===== src/rtl/pc_sequencer_if.sv =====
// Instruction-memory fetch handshake: the sequencer raises imem_req in FETCH,
// memory answers with imem_ack and the instruction word on instr_in.
interface pc_sequencer_if #(
  parameter int WIDTH = 32
);
  logic             imem_req;
  logic             imem_ack;
  logic [WIDTH-1:0] instr_in;

  modport master (output imem_req, input imem_ack, input instr_in);
  modport slave  (input imem_req, output imem_ack, output instr_in);
endinterface


===== src/rtl/pc_sequencer.sv =====
// Multicycle FETCH/DECODE/EXEC/WB control FSM with IR, fetch timeout and halt/resume.
// Optional performance counters are built when PC_SEQ_PERF_CNT_EN is defined.
module pc_sequencer #(
  parameter int WIDTH        = 32,
  parameter int IMEM_TIMEOUT = 15
) (
  input  logic                  clk,
  input  logic                  rst,
  input  logic                  halt,
  pc_sequencer_if.master        imem,
  output logic [WIDTH-1:0]      ir,
  input  logic                  eq,
  output logic                  pc_en,
  output logic                  pcsrc,
  output logic                  regwrite,
  output logic                  halted,
  output logic                  fault,
  output logic [31:0]           cycle_cnt,
  output logic [31:0]           instret_cnt
);

  localparam int TW = (IMEM_TIMEOUT > 1) ? $clog2(IMEM_TIMEOUT) : 1;
  localparam logic [TW-1:0] TIMER_LAST = TW'(IMEM_TIMEOUT - 1);

  typedef enum logic [2:0] {IDLE, FETCH, DECODE, EXEC, WB, HALT} state_t;

  state_t           state_reg, state_next;
  logic [WIDTH-1:0] ir_reg, ir_next;
  logic [TW-1:0]    timer_reg, timer_next;
  logic             fault_reg, fault_next;
  logic             is_br_reg, is_br_next;
  logic             is_jal_reg, is_jal_next;
  logic             taken_reg, taken_next;
  logic             br_taken;

  // beq taken on equal, bne on not-equal; every other funct3 falls through
  assign br_taken = ((ir_reg[14:12] == 3'b000) &  eq) |
                    ((ir_reg[14:12] == 3'b001) & ~eq);

  always_ff @(posedge clk or posedge rst) begin
    if (rst) begin
      state_reg  <= IDLE;
      ir_reg     <= '0;
      timer_reg  <= '0;
      fault_reg  <= 1'b0;
      is_br_reg  <= 1'b0;
      is_jal_reg <= 1'b0;
      taken_reg  <= 1'b0;
    end else begin
      state_reg  <= state_next;
      ir_reg     <= ir_next;
      timer_reg  <= timer_next;
      fault_reg  <= fault_next;
      is_br_reg  <= is_br_next;
      is_jal_reg <= is_jal_next;
      taken_reg  <= taken_next;
    end
  end

  always_comb begin
    state_next  = state_reg;
    ir_next     = ir_reg;
    timer_next  = '0;
    fault_next  = fault_reg;
    is_br_next  = is_br_reg;
    is_jal_next = is_jal_reg;
    taken_next  = taken_reg;
    case (state_reg)
      IDLE:   state_next = halt ? HALT : FETCH;
      FETCH: begin
        if (imem.imem_ack) begin
          ir_next    = imem.instr_in;
          state_next = DECODE;
        end else if (timer_reg == TIMER_LAST) begin
          // ack given up on: fault is sticky, only rst leaves HALT afterwards
          fault_next = 1'b1;
          state_next = HALT;
        end else begin
          timer_next = timer_reg + 1'b1;
        end
      end
      DECODE: begin
        is_br_next  = (ir_reg[6:0] == 7'b1100011);
        is_jal_next = (ir_reg[6:0] == 7'b1101111);
        state_next  = EXEC;
      end
      EXEC: begin
        taken_next = is_jal_reg | (is_br_reg & br_taken);
        state_next = WB;
      end
      WB:     state_next = halt ? HALT : FETCH;
      HALT:   if (!fault_reg && !halt) state_next = FETCH;
      default: state_next = IDLE;
    endcase
  end

  // Strobes decode from state only, so an asynchronous reset clears them at once
  assign imem.imem_req = (state_reg == FETCH);
  assign pc_en         = (state_reg == WB);
  assign pcsrc         = pc_en & taken_reg;
  assign regwrite      = pc_en & ~is_br_reg;
  assign halted        = (state_reg == HALT);
  assign fault         = fault_reg;
  assign ir            = ir_reg;

`ifdef PC_SEQ_PERF_CNT_EN
  logic [31:0] cycle_cnt_reg;
  logic [31:0] instret_cnt_reg;

  always_ff @(posedge clk or posedge rst) begin
    if (rst) begin
      cycle_cnt_reg   <= '0;
      instret_cnt_reg <= '0;
    end else begin
      cycle_cnt_reg <= cycle_cnt_reg + 32'd1;
      if (state_reg == WB) instret_cnt_reg <= instret_cnt_reg + 32'd1;
    end
  end

  assign cycle_cnt   = cycle_cnt_reg;
  assign instret_cnt = instret_cnt_reg;
`else
  assign cycle_cnt   = '0;
  assign instret_cnt = '0;
`endif

endmodule

===== src/flat_wrapper.sv =====
// flat-port wrapper written by rule: the top's interface ports become plain ports
module pc_sequencer_flat 
#(
  parameter int WIDTH        = 32,
  parameter int IMEM_TIMEOUT = 15
)
  (clk, rst, halt, ir, eq, pc_en, pcsrc, regwrite, halted, fault, cycle_cnt, instret_cnt, imem_imem_req, imem_imem_ack, imem_instr_in);
  pc_sequencer_if #(.WIDTH(WIDTH)) imem_i ();
  input  logic clk;
  input  logic rst;
  input  logic halt;
  output logic [WIDTH-1:0] ir;
  input  logic eq;
  output logic pc_en;
  output logic pcsrc;
  output logic regwrite;
  output logic halted;
  output logic fault;
  output logic [31:0] cycle_cnt;
  output logic [31:0] instret_cnt;
  output wire logic [$bits(imem_i.imem_req)-1:0] imem_imem_req;
  input wire logic [$bits(imem_i.imem_ack)-1:0] imem_imem_ack;
  input wire logic [$bits(imem_i.instr_in)-1:0] imem_instr_in;
  assign imem_imem_req = imem_i.imem_req;
  assign imem_i.imem_ack = imem_imem_ack;
  assign imem_i.instr_in = imem_instr_in;
  pc_sequencer #(.WIDTH(WIDTH), .IMEM_TIMEOUT(IMEM_TIMEOUT)) u_core (.clk(clk), .rst(rst), .halt(halt), .imem(imem_i), .ir(ir), .eq(eq), .pc_en(pc_en), .pcsrc(pcsrc), .regwrite(regwrite), .halted(halted), .fault(fault), .cycle_cnt(cycle_cnt), .instret_cnt(instret_cnt));
endmodule

===== config.mk =====
export PLATFORM = ihp-sg13g2
export DESIGN_NAME = pc_sequencer_flat
export DESIGN_NICKNAME = d
export VERILOG_FILES = /design/src/rtl/pc_sequencer_if.sv /design/src/rtl/pc_sequencer.sv /design/src/flat_wrapper.sv
export SDC_FILE = /design/constraint.sdc
export NUM_CORES = 1
export LEC_CHECK = 0
export BUFFER_PORTS_ARGS = -buffer_cell sg13g2_buf_2
export CAP_MARGIN = 20
export CORE_UTILIZATION = 45
export DETAILED_ROUTE_END_ITERATION = 6
export GPL_TIMING_DRIVEN = 1
export PLACE_DENSITY = 0.82
export SETUP_SLACK_MARGIN = 0.05
export SYNTH_ARGS = -nofsm -noshare
export SYNTH_HDL_FRONTEND = slang
export SYNTH_SLANG_ARGS = --single-unit

===== constraint.sdc =====
create_clock -name clk -period 1.3 [get_ports clk]
set_input_delay 0.065 -clock clk [delete_from_list [all_inputs] [get_ports clk]]
set_output_delay 0.065 -clock clk [all_outputs]
set_load 0.03 [all_outputs]

===== ihp-sg13g2_excerpts/config.mk =====
# Excerpt of ihp-sg13g2/config.mk
# The design's config.mk overrides what is set with ?=.
export DONT_USE_CELLS += \
sg13g2_lgcp_1 \
sg13g2_sighold \
sg13g2_slgcp_1 \
sg13g2_dfrbp_2
export IO_PLACER_V ?= Metal2
export IO_PLACER_H ?= Metal3
export MIN_ROUTING_LAYER    ?= Metal2
export MAX_ROUTING_LAYER    ?= Metal5

===== ihp-sg13g2_excerpts/tech.lef =====
# Excerpt of ihp-sg13g2/lef/sg13g2_tech.lef
LAYER Metal1
  TYPE ROUTING ;
  DIRECTION HORIZONTAL ;
  PITCH 0.42 ;
  WIDTH 0.16 ;
END Metal1
LAYER Metal2
  TYPE ROUTING ;
  DIRECTION VERTICAL ;
  PITCH 0.48 ;
  WIDTH 0.20 ;
END Metal2
LAYER Metal3
  TYPE ROUTING ;
  DIRECTION HORIZONTAL ;
  PITCH 0.42 ;
  WIDTH 0.20 ;
END Metal3
LAYER Metal4
  TYPE ROUTING ;
  DIRECTION VERTICAL ;
  PITCH 0.48 ;
  WIDTH 0.20 ;
END Metal4
LAYER Metal5
  TYPE ROUTING ;
  DIRECTION HORIZONTAL ;
  PITCH 0.42 ;
  WIDTH 0.20 ;
END Metal5
# Excerpt of ihp-sg13g2/lef/sg13g2_stdcell.lef
SITE CoreSite
  CLASS CORE ;
  SIZE 0.48 BY 3.78 ;
END CoreSite

===== ihp-sg13g2_excerpts/setRC.tcl =====
# Excerpt of ihp-sg13g2/setRC.tcl
# kohm/um and pF/um, for estimates until the routed wires are extracted.
set_layer_rc -layer Metal2 -resistance 2.53519E-03 -capacitance 1.69121E-04
set_layer_rc -layer Metal3 -resistance 1.54329E-03 -capacitance 1.82832E-04
set_layer_rc -layer Metal4 -resistance 6.31424E-04 -capacitance 1.66454E-04
set_layer_rc -layer Metal5 -resistance 6.84051E-04 -capacitance 8.57431E-05
set_wire_rc -signal -resistance 2.07259E-03 -capacitance 1.73072E-04
set_wire_rc -clock -resistance 2.48603E-03 -capacitance 1.44812E-04

===== ihp-sg13g2_excerpts/cells.lib =====
/* Parts of the Liberty data used for synthesis and timing (excerpt, values as in the source).
   Cells: for some kinds of gate, the type with the most total area after synthesis. It also covers
   part of the worst setup path after layout. Delay tables are given for some arcs of that path. Of
   an arc's conditions, only those that set its delay on the path are kept. Everything else is left
   out. */
/* ihp-sg13g2/lib/sg13g2_stdcell_typ_1p20V_25C.lib */
library (sg13g2_stdcell_typ_1p20V_25C) {
  delay_model : table_lookup;
  capacitive_load_unit (1,pf);
  leakage_power_unit : "1pW";
  time_unit : "1ns";
  voltage_unit : "1V";
  nom_temperature : 25;
  nom_voltage : 1.2;
  operating_conditions (sg13g2_stdcell_typ_1p20V_25C) {
    process : 1;
    temperature : 25;
    voltage : 1.2;
  }
  lu_table_template (TIMING_DELAY_7x7ds1) {
    variable_1 : input_net_transition;
    variable_2 : total_output_net_capacitance;
  }
  cell (sg13g2_buf_1) {
    area : 7.2576;
    cell_leakage_power : 110.317;
    pin (X) {
      direction : "output";
      function : "A";
    }
    pin (A) {
      direction : "input";
      capacitance : 0.00226339;
      rise_capacitance : 0.00229273;
      fall_capacitance : 0.00223405;
    }
  }
  cell (sg13g2_buf_2) {
    area : 9.072;
    pin (X) {
      direction : "output";
      function : "A";
      timing () {
        related_pin : "A";
        timing_sense : positive_unate;
        timing_type : combinational;
        cell_rise (TIMING_DELAY_7x7ds1) {
          index_1 ("0.0186, 0.0966, 0.174, 0.3294, 0.6408, 1.263, 2.5074");
          index_2 ("0.001, 0.0468, 0.078, 0.1296, 0.216, 0.36, 0.6");
          values ( \
            "0.0560683, 0.126202, 0.169967, 0.241918, 0.362315, 0.562233, 0.895548", \
            "0.0935084, 0.164723, 0.20844, 0.280341, 0.400506, 0.601202, 0.934418", \
            "0.117733, 0.190429, 0.234213, 0.306203, 0.42641, 0.626761, 0.960431", \
            "0.152792, 0.229717, 0.272788, 0.344359, 0.46425, 0.664215, 0.997503", \
            "0.200937, 0.287749, 0.330368, 0.401223, 0.520785, 0.719891, 1.05289", \
            "0.26609, 0.368462, 0.411913, 0.48229, 0.601108, 0.800279, 1.13212", \
            "0.354724, 0.48041, 0.528316, 0.600564, 0.719995, 0.917843, 1.24889" \
          );
        }
      }
    }
    pin (A) {
      direction : "input";
      capacitance : 0.00261926;
      rise_capacitance : 0.002663;
      fall_capacitance : 0.00257552;
    }
  }
  cell (sg13g2_dfrbpq_1) {
    area : 48.9888;
    cell_leakage_power : 510.516;
    pin (Q) {
      direction : "output";
      function : "IQ";
    }
    pin (CLK) {
      direction : "input";
      capacitance : 0.00276968;
      rise_capacitance : 0.00296935;
      fall_capacitance : 0.00253673;
    }
    pin (D) {
      direction : "input";
      capacitance : 0.00141962;
      rise_capacitance : 0.00140953;
      fall_capacitance : 0.00142972;
    }
    pin (RESET_B) {
      direction : "input";
      capacitance : 0.00508666;
      rise_capacitance : 0.00509659;
      fall_capacitance : 0.00507838;
    }
    ff (IQ,IQN) {
      clear : "RESET_B'";
      clocked_on : "CLK";
      next_state : "D";
    }
  }
  cell (sg13g2_mux2_1) {
    area : 18.144;
    cell_leakage_power : 246.339;
    pin (X) {
      direction : "output";
      function : "(!S*A0)+(S*A1)";
      timing () {
        related_pin : "S";
        timing_sense : negative_unate;
        timing_type : combinational;
        when : "(A0 * !A1)";
        cell_fall (TIMING_DELAY_7x7ds1) {
          index_1 ("0.0186, 0.0966, 0.174, 0.3294, 0.6408, 1.263, 2.5074");
          index_2 ("0.001, 0.0234, 0.039, 0.0648, 0.108, 0.18, 0.3");
          values ( \
            "0.138607, 0.204684, 0.240811, 0.299048, 0.395457, 0.555442, 0.821987", \
            "0.171992, 0.237997, 0.274246, 0.332492, 0.428918, 0.58914, 0.855724", \
            "0.193266, 0.259153, 0.295551, 0.353757, 0.450214, 0.610351, 0.876965", \
            "0.223782, 0.289763, 0.326061, 0.384371, 0.480781, 0.640974, 0.90745", \
            "0.268417, 0.334422, 0.370815, 0.429111, 0.525507, 0.685743, 0.952196", \
            "0.330238, 0.396961, 0.433315, 0.491585, 0.588106, 0.748273, 1.01484", \
            "0.412935, 0.481315, 0.517845, 0.576458, 0.672935, 0.833431, 1.0999" \
          );
        }
      }
    }
    pin (A0) {
      direction : "input";
      capacitance : 0.00278055;
      rise_capacitance : 0.00282301;
      fall_capacitance : 0.00273808;
    }
    pin (A1) {
      direction : "input";
      capacitance : 0.00288461;
      rise_capacitance : 0.0029269;
      fall_capacitance : 0.00284232;
    }
    pin (S) {
      direction : "input";
      capacitance : 0.00505031;
      rise_capacitance : 0.00509659;
      fall_capacitance : 0.00500403;
    }
  }
  cell (sg13g2_nor2_1) {
    area : 7.2576;
    cell_leakage_power : 82.9235;
    pin (Y) {
      direction : "output";
      function : "!(A+B)";
    }
    pin (A) {
      direction : "input";
      capacitance : 0.00304068;
      rise_capacitance : 0.00301218;
      fall_capacitance : 0.00306918;
    }
    pin (B) {
      direction : "input";
      capacitance : 0.00291906;
      rise_capacitance : 0.00299277;
      fall_capacitance : 0.00284534;
    }
  }
  cell (sg13g2_nor3_2) {
    area : 16.3296;
    pin (Y) {
      direction : "output";
      function : "!(A+B+C)";
      timing () {
        related_pin : "C";
        timing_sense : negative_unate;
        timing_type : combinational;
        cell_rise (TIMING_DELAY_7x7ds1) {
          index_1 ("0.0186, 0.0966, 0.174, 0.3294, 0.6408, 1.263, 2.5074");
          index_2 ("0.001, 0.0468, 0.078, 0.1296, 0.216, 0.36, 0.6");
          values ( \
            "0.0462979, 0.253526, 0.390759, 0.617562, 0.997037, 1.62928, 2.68308", \
            "0.0695274, 0.282839, 0.420789, 0.648393, 1.02916, 1.66096, 2.71514", \
            "0.0837911, 0.313448, 0.451341, 0.678827, 1.05892, 1.69223, 2.74592", \
            "0.103388, 0.372808, 0.514885, 0.74282, 1.1224, 1.75539, 2.80949", \
            "0.131708, 0.469908, 0.631673, 0.872589, 1.25616, 1.88833, 2.94145", \
            "0.171893, 0.606864, 0.806901, 1.08925, 1.50625, 2.1514, 3.20189", \
            "0.229713, 0.794729, 1.05377, 1.40776, 1.91268, 2.63493, 3.73142" \
          );
        }
      }
    }
    pin (A) {
      direction : "input";
      capacitance : 0.00575969;
      rise_capacitance : 0.00569391;
      fall_capacitance : 0.00582547;
    }
    pin (B) {
      direction : "input";
      capacitance : 0.0057518;
      rise_capacitance : 0.00575015;
      fall_capacitance : 0.00575344;
    }
    pin (C) {
      direction : "input";
      capacitance : 0.00557185;
      rise_capacitance : 0.00574315;
      fall_capacitance : 0.00540054;
    }
  }
}

# Word level (Yosys, flattened, before mapping)
# Cells that the tools add are included.
[word_totals] wordCells=46 output_inout_bits=102 reg_bits=43 inputBits=37
[op_classes] n_bitwise=10 n_eq_ne=11 mux=8 n_addsub=1 reduce_logical=9
[ops] op="$pmux W3 S5" count=1
[ops] op="$eq A7 B7 Y1 const B" count=2
[ops] op="$mux W3" count=4
[ops] op="$mux W4" count=3
[ops] op="$eq A3 B1 Y1 const B" count=2
[ops] op="$eq A3 B2 Y1 const B" count=2
[ops] op="$eq A3 B3 Y1 const B" count=2
[ops] op="$logic_not A3 Y1" count=2
[ops] op="$and A1 B1 Y1" count=5
[ops] op="$add A4 B1 Y4 const B" count=1
[ops] op="$eq A4 B4 Y1 const B" count=1
[ops] op="$reduce_and A2 Y1" count=2
[ops] op="$ne A3 B1 Y1 const B" count=1
[ops] op="$not A1 Y1" count=3
[ops] op="$reduce_and A3 Y1" count=1
[ops] op="$logic_not A1 Y1" count=2
[ops] op="$ne A2 B1 Y1 const B" count=1
[ops] op="$or A1 B1 Y1" count=2
[ops] op="$reduce_or A2 Y1" count=1
[ops] op="$logic_and A1 B1 Y1" count=1

# Longest topological paths before layout
[depth] word_depth=5 ltp_mapped=5 depth_no_buf=4

# Worst setup path before layout
# Ideal clock, no wire load.
[synth_path] path_kind="flip-flop to output port" startpoint="register u_core.state_reg[2]" endpoint="output port regwrite" n_path_buf=0 required_time_ns=1.235 t_arrival_ns=0.942 stages_incl_launch_ff=4 path_slack_ns=0.293 cell_sequence="dfrbpq_1 nor2b_1 nor2b_1 nor2b_1"
[synth_via] elab_chain_len=2
[synth_rtl] element="start, declared" line="pc_sequencer.sv:27" text="state_t state_reg, state_next;"
[synth_rtl] element="start signal, assigned" line="pc_sequencer.sv:50" text="state_reg <= state_next;"
[synth_rtl] element="$eq A3 B3 Y1" line="pc_sequencer.sv:99" text="assign pc_en = (state_reg == WB);"
[synth_rtl] element="net pc_en" line="flat_wrapper.sv:14" text="output logic pc_en;"
[synth_rtl] element="$and A1 B1 Y1" line="pc_sequencer.sv:101" text="assign regwrite = pc_en & ~is_br_reg;"
[synth_rtl] element="end, declared" line="flat_wrapper.sv:16" text="output logic regwrite;"
# The timed path passes the listed nets, and every way through them passes these cells.

# Final worst setup path
[layout_path] startpoint="register u_core.state_reg[2]" endpoint="register u_core.ir_reg[19] (netlist: u_core.ir[19])"
[layout_via] elab_chain_len=2
[layout_rtl] element="$eq A3 B1 Y1" line="pc_sequencer.sv:68" text="case (state_reg)"
[layout_rtl] element="$reduce_and A2 Y1 (no source line)"
[layout_rtl] element="end signal, assigned" line="pc_sequencer.sv:51" text="ir_reg <= ir_next;"
[layout_rtl] element="end, declared" line="pc_sequencer.sv:28" text="logic [WIDTH-1:0] ir_reg, ir_next;"
# No other way between the ends.
# A chain may end at the register's enable or synchronous reset.

# The excerpt's cells in the synthesized netlist
[synth_cell_usage] lib_cell="dfrbpq_1" count=43 total_area_um2=2106.5
[synth_cell_usage] lib_cell="mux2_1" count=31 total_area_um2=562.5
[synth_cell_usage] lib_cell="buf_1" count=64 total_area_um2=464.5
[synth_cell_usage] lib_cell="nor2_1" count=9 total_area_um2=65.3
[synth_cell_usage] lib_cell="nor3_2" count=1 total_area_um2=16.3
[synth_cell_usage] lib_cell="buf_2" count=1 total_area_um2=9.1
[synth_cell_usage] lib_cell="other types (20)" count=50 total_area_um2=529.8
[synth_cell_usage] lib_cell="total" count=199 total_area_um2=3754.0

# Cell delays on the worst setup path of the routed design
# Loads are pin plus wire capacitance. Wire resistance can move a delay away from a plain table lookup.
[layout_path_start] path_kind="flip-flop to flip-flop" launch_clock_arrival_ns=0.2265
[layout_arcs] lib_cell="dfrbpq_1" pins="CLK -> Q" edges="rise -> fall" input_wire_delay_ns=0.0000 input_slew_ns=0.0450 load_cap_pF=0.0269 cell_delay_ns=0.2295
[layout_arcs] lib_cell="nand2b_2" pins="A_N -> Y" edges="fall -> fall" input_wire_delay_ns=0.0002 input_slew_ns=0.0882 load_cap_pF=0.0182 cell_delay_ns=0.1572
[layout_arcs] lib_cell="nor3_2" pins="C -> Y" edges="fall -> rise" input_wire_delay_ns=0.0002 input_slew_ns=0.0824 load_cap_pF=0.0173 cell_delay_ns=0.1409
[layout_arcs] lib_cell="buf_1" pins="A -> X" edges="rise -> rise" input_wire_delay_ns=0.0002 input_slew_ns=0.1445 load_cap_pF=0.0208 cell_delay_ns=0.1547
[layout_arcs] lib_cell="buf_2" pins="A -> X" edges="rise -> rise" input_wire_delay_ns=0.0002 input_slew_ns=0.0932 load_cap_pF=0.0437 cell_delay_ns=0.1578
[layout_arcs] lib_cell="mux2_1" pins="S -> X" edges="rise -> fall" input_wire_delay_ns=0.0004 input_slew_ns=0.0983 load_cap_pF=0.0037 cell_delay_ns=0.1805
[layout_path_end] t_arrival_ns=1.2483 required_time_ns=1.4116 path_slack_ns=0.1634

==> impl_metrics.tcl <==
set metrics [dict create \
    gp_routability_congestion 0.5406 \
    drt.antenna.violating_nets 0 \
    nNetsFinal 329 \
    setup.worst_path.end_class "flip-flop" \
    layout.filler_cells 411 \
    slew_of_the_pin_with_the_lowest_slew_margin_ns 0.1978 \
    min_period_over_period_pct 87.43 \
    report.final.setup_viol 0 \
    hold_violations 0 \
    global_route.usage.total_pct 6.457 \
    netlist_instances 199 \
    globalRoute.totalOverflow 0 \
    cts_root_buffer "buf_4" \
    synthesis.area_mm2 0.003754 \
    post_synth_num_cell_types 26 \
    ys.warnings.count 1 \
    first_global_vias 1468 \
    metal4_wirelength_um 76 \
    viasPerCell 4.546 \
    highest-signal-layer "Metal4" \
    layout-area-overhead-vs-synth_pct 23.10 \
    synth.largest_area_cell "dfrbpq_1" \
    metal3RoutedLength_um 3075 \
    starting_density_of_the_core_pct 47.60 \
    max_ffs_per_register 32 \
    timing.hold.worst.class "in2reg" \
    max_fanout_violation_count 0 \
    cts_num_sinks 43 \
    clkLatencyLatePin_ns 0.23 \
    cts_tree "done" \
    mostFrequentLayoutCell "buf_2" \
    die_width_um 126.3 \
    port_buffers 74 \
    die_extent_in_y_um 126.3 \
    synth_top_area_share_pct 56.11 \
    cts_max_path_buffers 2 \
    wl_per_cell_um 25.77 \
    skew_ns 0.005125 \
    ys_top_cells_by_area "dfrbpq_1 56%, mux2_1 15%, buf_1 12%, buf_8 1.9%, nor2_1 1.7%" \
    routed_wl_um 7603 \
    detail_route.iter0.violations 39 \
    timing.final.max_slew_violations 0 \
    pin_count 139 \
    power.leakage_nw 230.9 \
    timing.critical_path.required_ns 1.41 \
    placeableCoreArea_mm2 0.007887 \
    die_area_mm2 0.01596 \
    crit_fanout 7 \
    clock.fmax_mhz 879.8 \
    wl_metal2_um 4451 \
    worst_path_clk_slew_ns 0.04 \
    dr_total_vias 1341 \
    antenna_cells_inserted 0 \
    grt_first_pass_wirelength_um 10830 \
    grt_start_max_net_pins 9 \
    number_of_standard_cell_rows_in_the_floorplan 23 \
    dp_hpwl_um 6445 \
    post_synth.cell_area_avg_um2 18.86 \
    antenna_found_initial 0 \
    pwr_density_cell_mw_per_mm2 1153 \
    detailedRoute.firstPassIterationCount 4 \
    timing.critical_path.from_type "flip-flop" \
    final_cell_mix "77 x buf_2, 64 x tielo, 43 x dfrbpq_1" \
    fin_worst_hold_slack_ns 0.02527 \
    timing.max_slew.rel_slack_pct 92.11 \
    rrSetupSlack_ns 0.16 \
    timing.final.crit_period_ns 1.137 \
    well_tap_count 0 \
    yosys_register_bits 43 \
    timing.setup.critical_path_class "reg2reg" \
    worst_ep_arrival_time_ns 1.25 \
    synth_seq_area_share_pct 56.11 \
    ir_drop_worst_case_vdd_uv 11280 \
    cts_buffer_count 9 \
    fin_setup_tns_ns 0 \
    layout-drive-gt1-share_pct 30.85 \
    route.detailed.drc 0 \
    h-tree-depth 3 \
    outcome "finished, final reports clean" \
    maxCapViolations 0 \
    rsz0062_at_grt "false" \
]
==> final cells by class <==
cell class,instances,area [µm²],area share [%]
Sequential cell,43,2107,45.58
Clock buffer,9,130.6,2.827
Inverter,6,32.66,0.7067
Multi-Input combinational cell,81,1063,23.01
Clock inverter,5,27.22,0.5889
Timing Repair Buffer,87,796.5,17.24
Tie cell,64,464.5,10.05
==> final timing paths <==
path                                     start                to  cells after the start
setup / recovery           u_core.state_reg[2]     u_core.ir[19]                      5
hold / removal               imem_instr_in[21]     u_core.ir[21]                      2
setup reg to reg           u_core.state_reg[2]     u_core.ir[19]                      5
hold reg to reg               u_core.taken_reg  u_core.taken_reg                      2
max in group asynchronous                  rst     u_core.ir[23]                      4
min in group asynchronous                  rst      u_core.ir[4]                      2
==> layer usage <==
| layer | vias up | track usage [%] |
|---|---|---|
| Metal5 | - | 0 |
| Metal4 | 0 | 0 |
| Metal3 | 10 | 9.910 |
| Metal2 | 577 | 16.76 |
| Metal1 | 754 | - |
==> repair_timing <==
item / CTS / global route
endpoints found under the setup margin: 0 / 8
setup buffers: 0 / 0
hold buffers: 0 / 1
resized for setup: 0 / 1
endpoints found under the hold margin: 0 / 1
==> cells in the mapped netlist <==
library cell	instances
inv_1	6
tielo	1
nand2_1	3
dfrbpq_1	43
nand4_1	2
mux2_2	2
nand3b_1	1
buf_8	3
a22oi_1	1
a21o_1	2
nor3_1	3
and2_1	2
nor4_1	1
o21ai_1	5
nand2b_2	1
a21oi_1	4
xor2_1	2
buf_2	1
buf_1	64
nor3_2	1
nand2b_1	2
nor2_1	9
nand3_1	4
nor2b_1	4
xnor2_1	1
mux2_1	31
==> power by group <==
group          switching [mW]  internal, mW
Sequential              0.258          2.59
Combinational            1.09         0.836
Clock                   0.284         0.265
Total                    1.64          3.69
==> kinds of logic after synthesis <==
logic type / count (synthesis) / share of synthesized area [%]
buffers and inverters: 74 / 15.37
xor gates and xnor gates: 3 / 1.160
muxes: 33 / 16.05
other: 1 / 0.1933
AOI/OAI and AO/OA: 12 / 3.141
DFF: 43 / 56.11
and+or+nand+nor: 33 / 7.975
==> per-stage QoR <==
stage / std cells / utilization (%) / worst slack, ns / total power, mW / cell area [µm²]
2_1_floorplan: 262 / - / 0.2772 / 4.226 / 4211
3_3_place_gp: 280 / 56.36 / 0.1802 / 4.754 / 4445
3_5_place_dp: 280 / 56.36 / 0.1382 / 4.804 / 4445
4_1_cts: 294 / 58.36 / 0.1196 / 5.353 / 4603
5_1_grt: 295 / 58.59 / 0.05109 / 5.579 / 4621
6_report: 295 / 58.59 / 0.1634 / 5.327 / 4621
==> worst max-delay path: stages, from the launching register on <==
cell and delay (ns):
dfrbpq_1 0.23, nand2b_2 0.16, nor3_2 0.14, buf_1 0.15
buf_2 0.16, mux2_1 0.18
(Power assumes the default switching activity.)
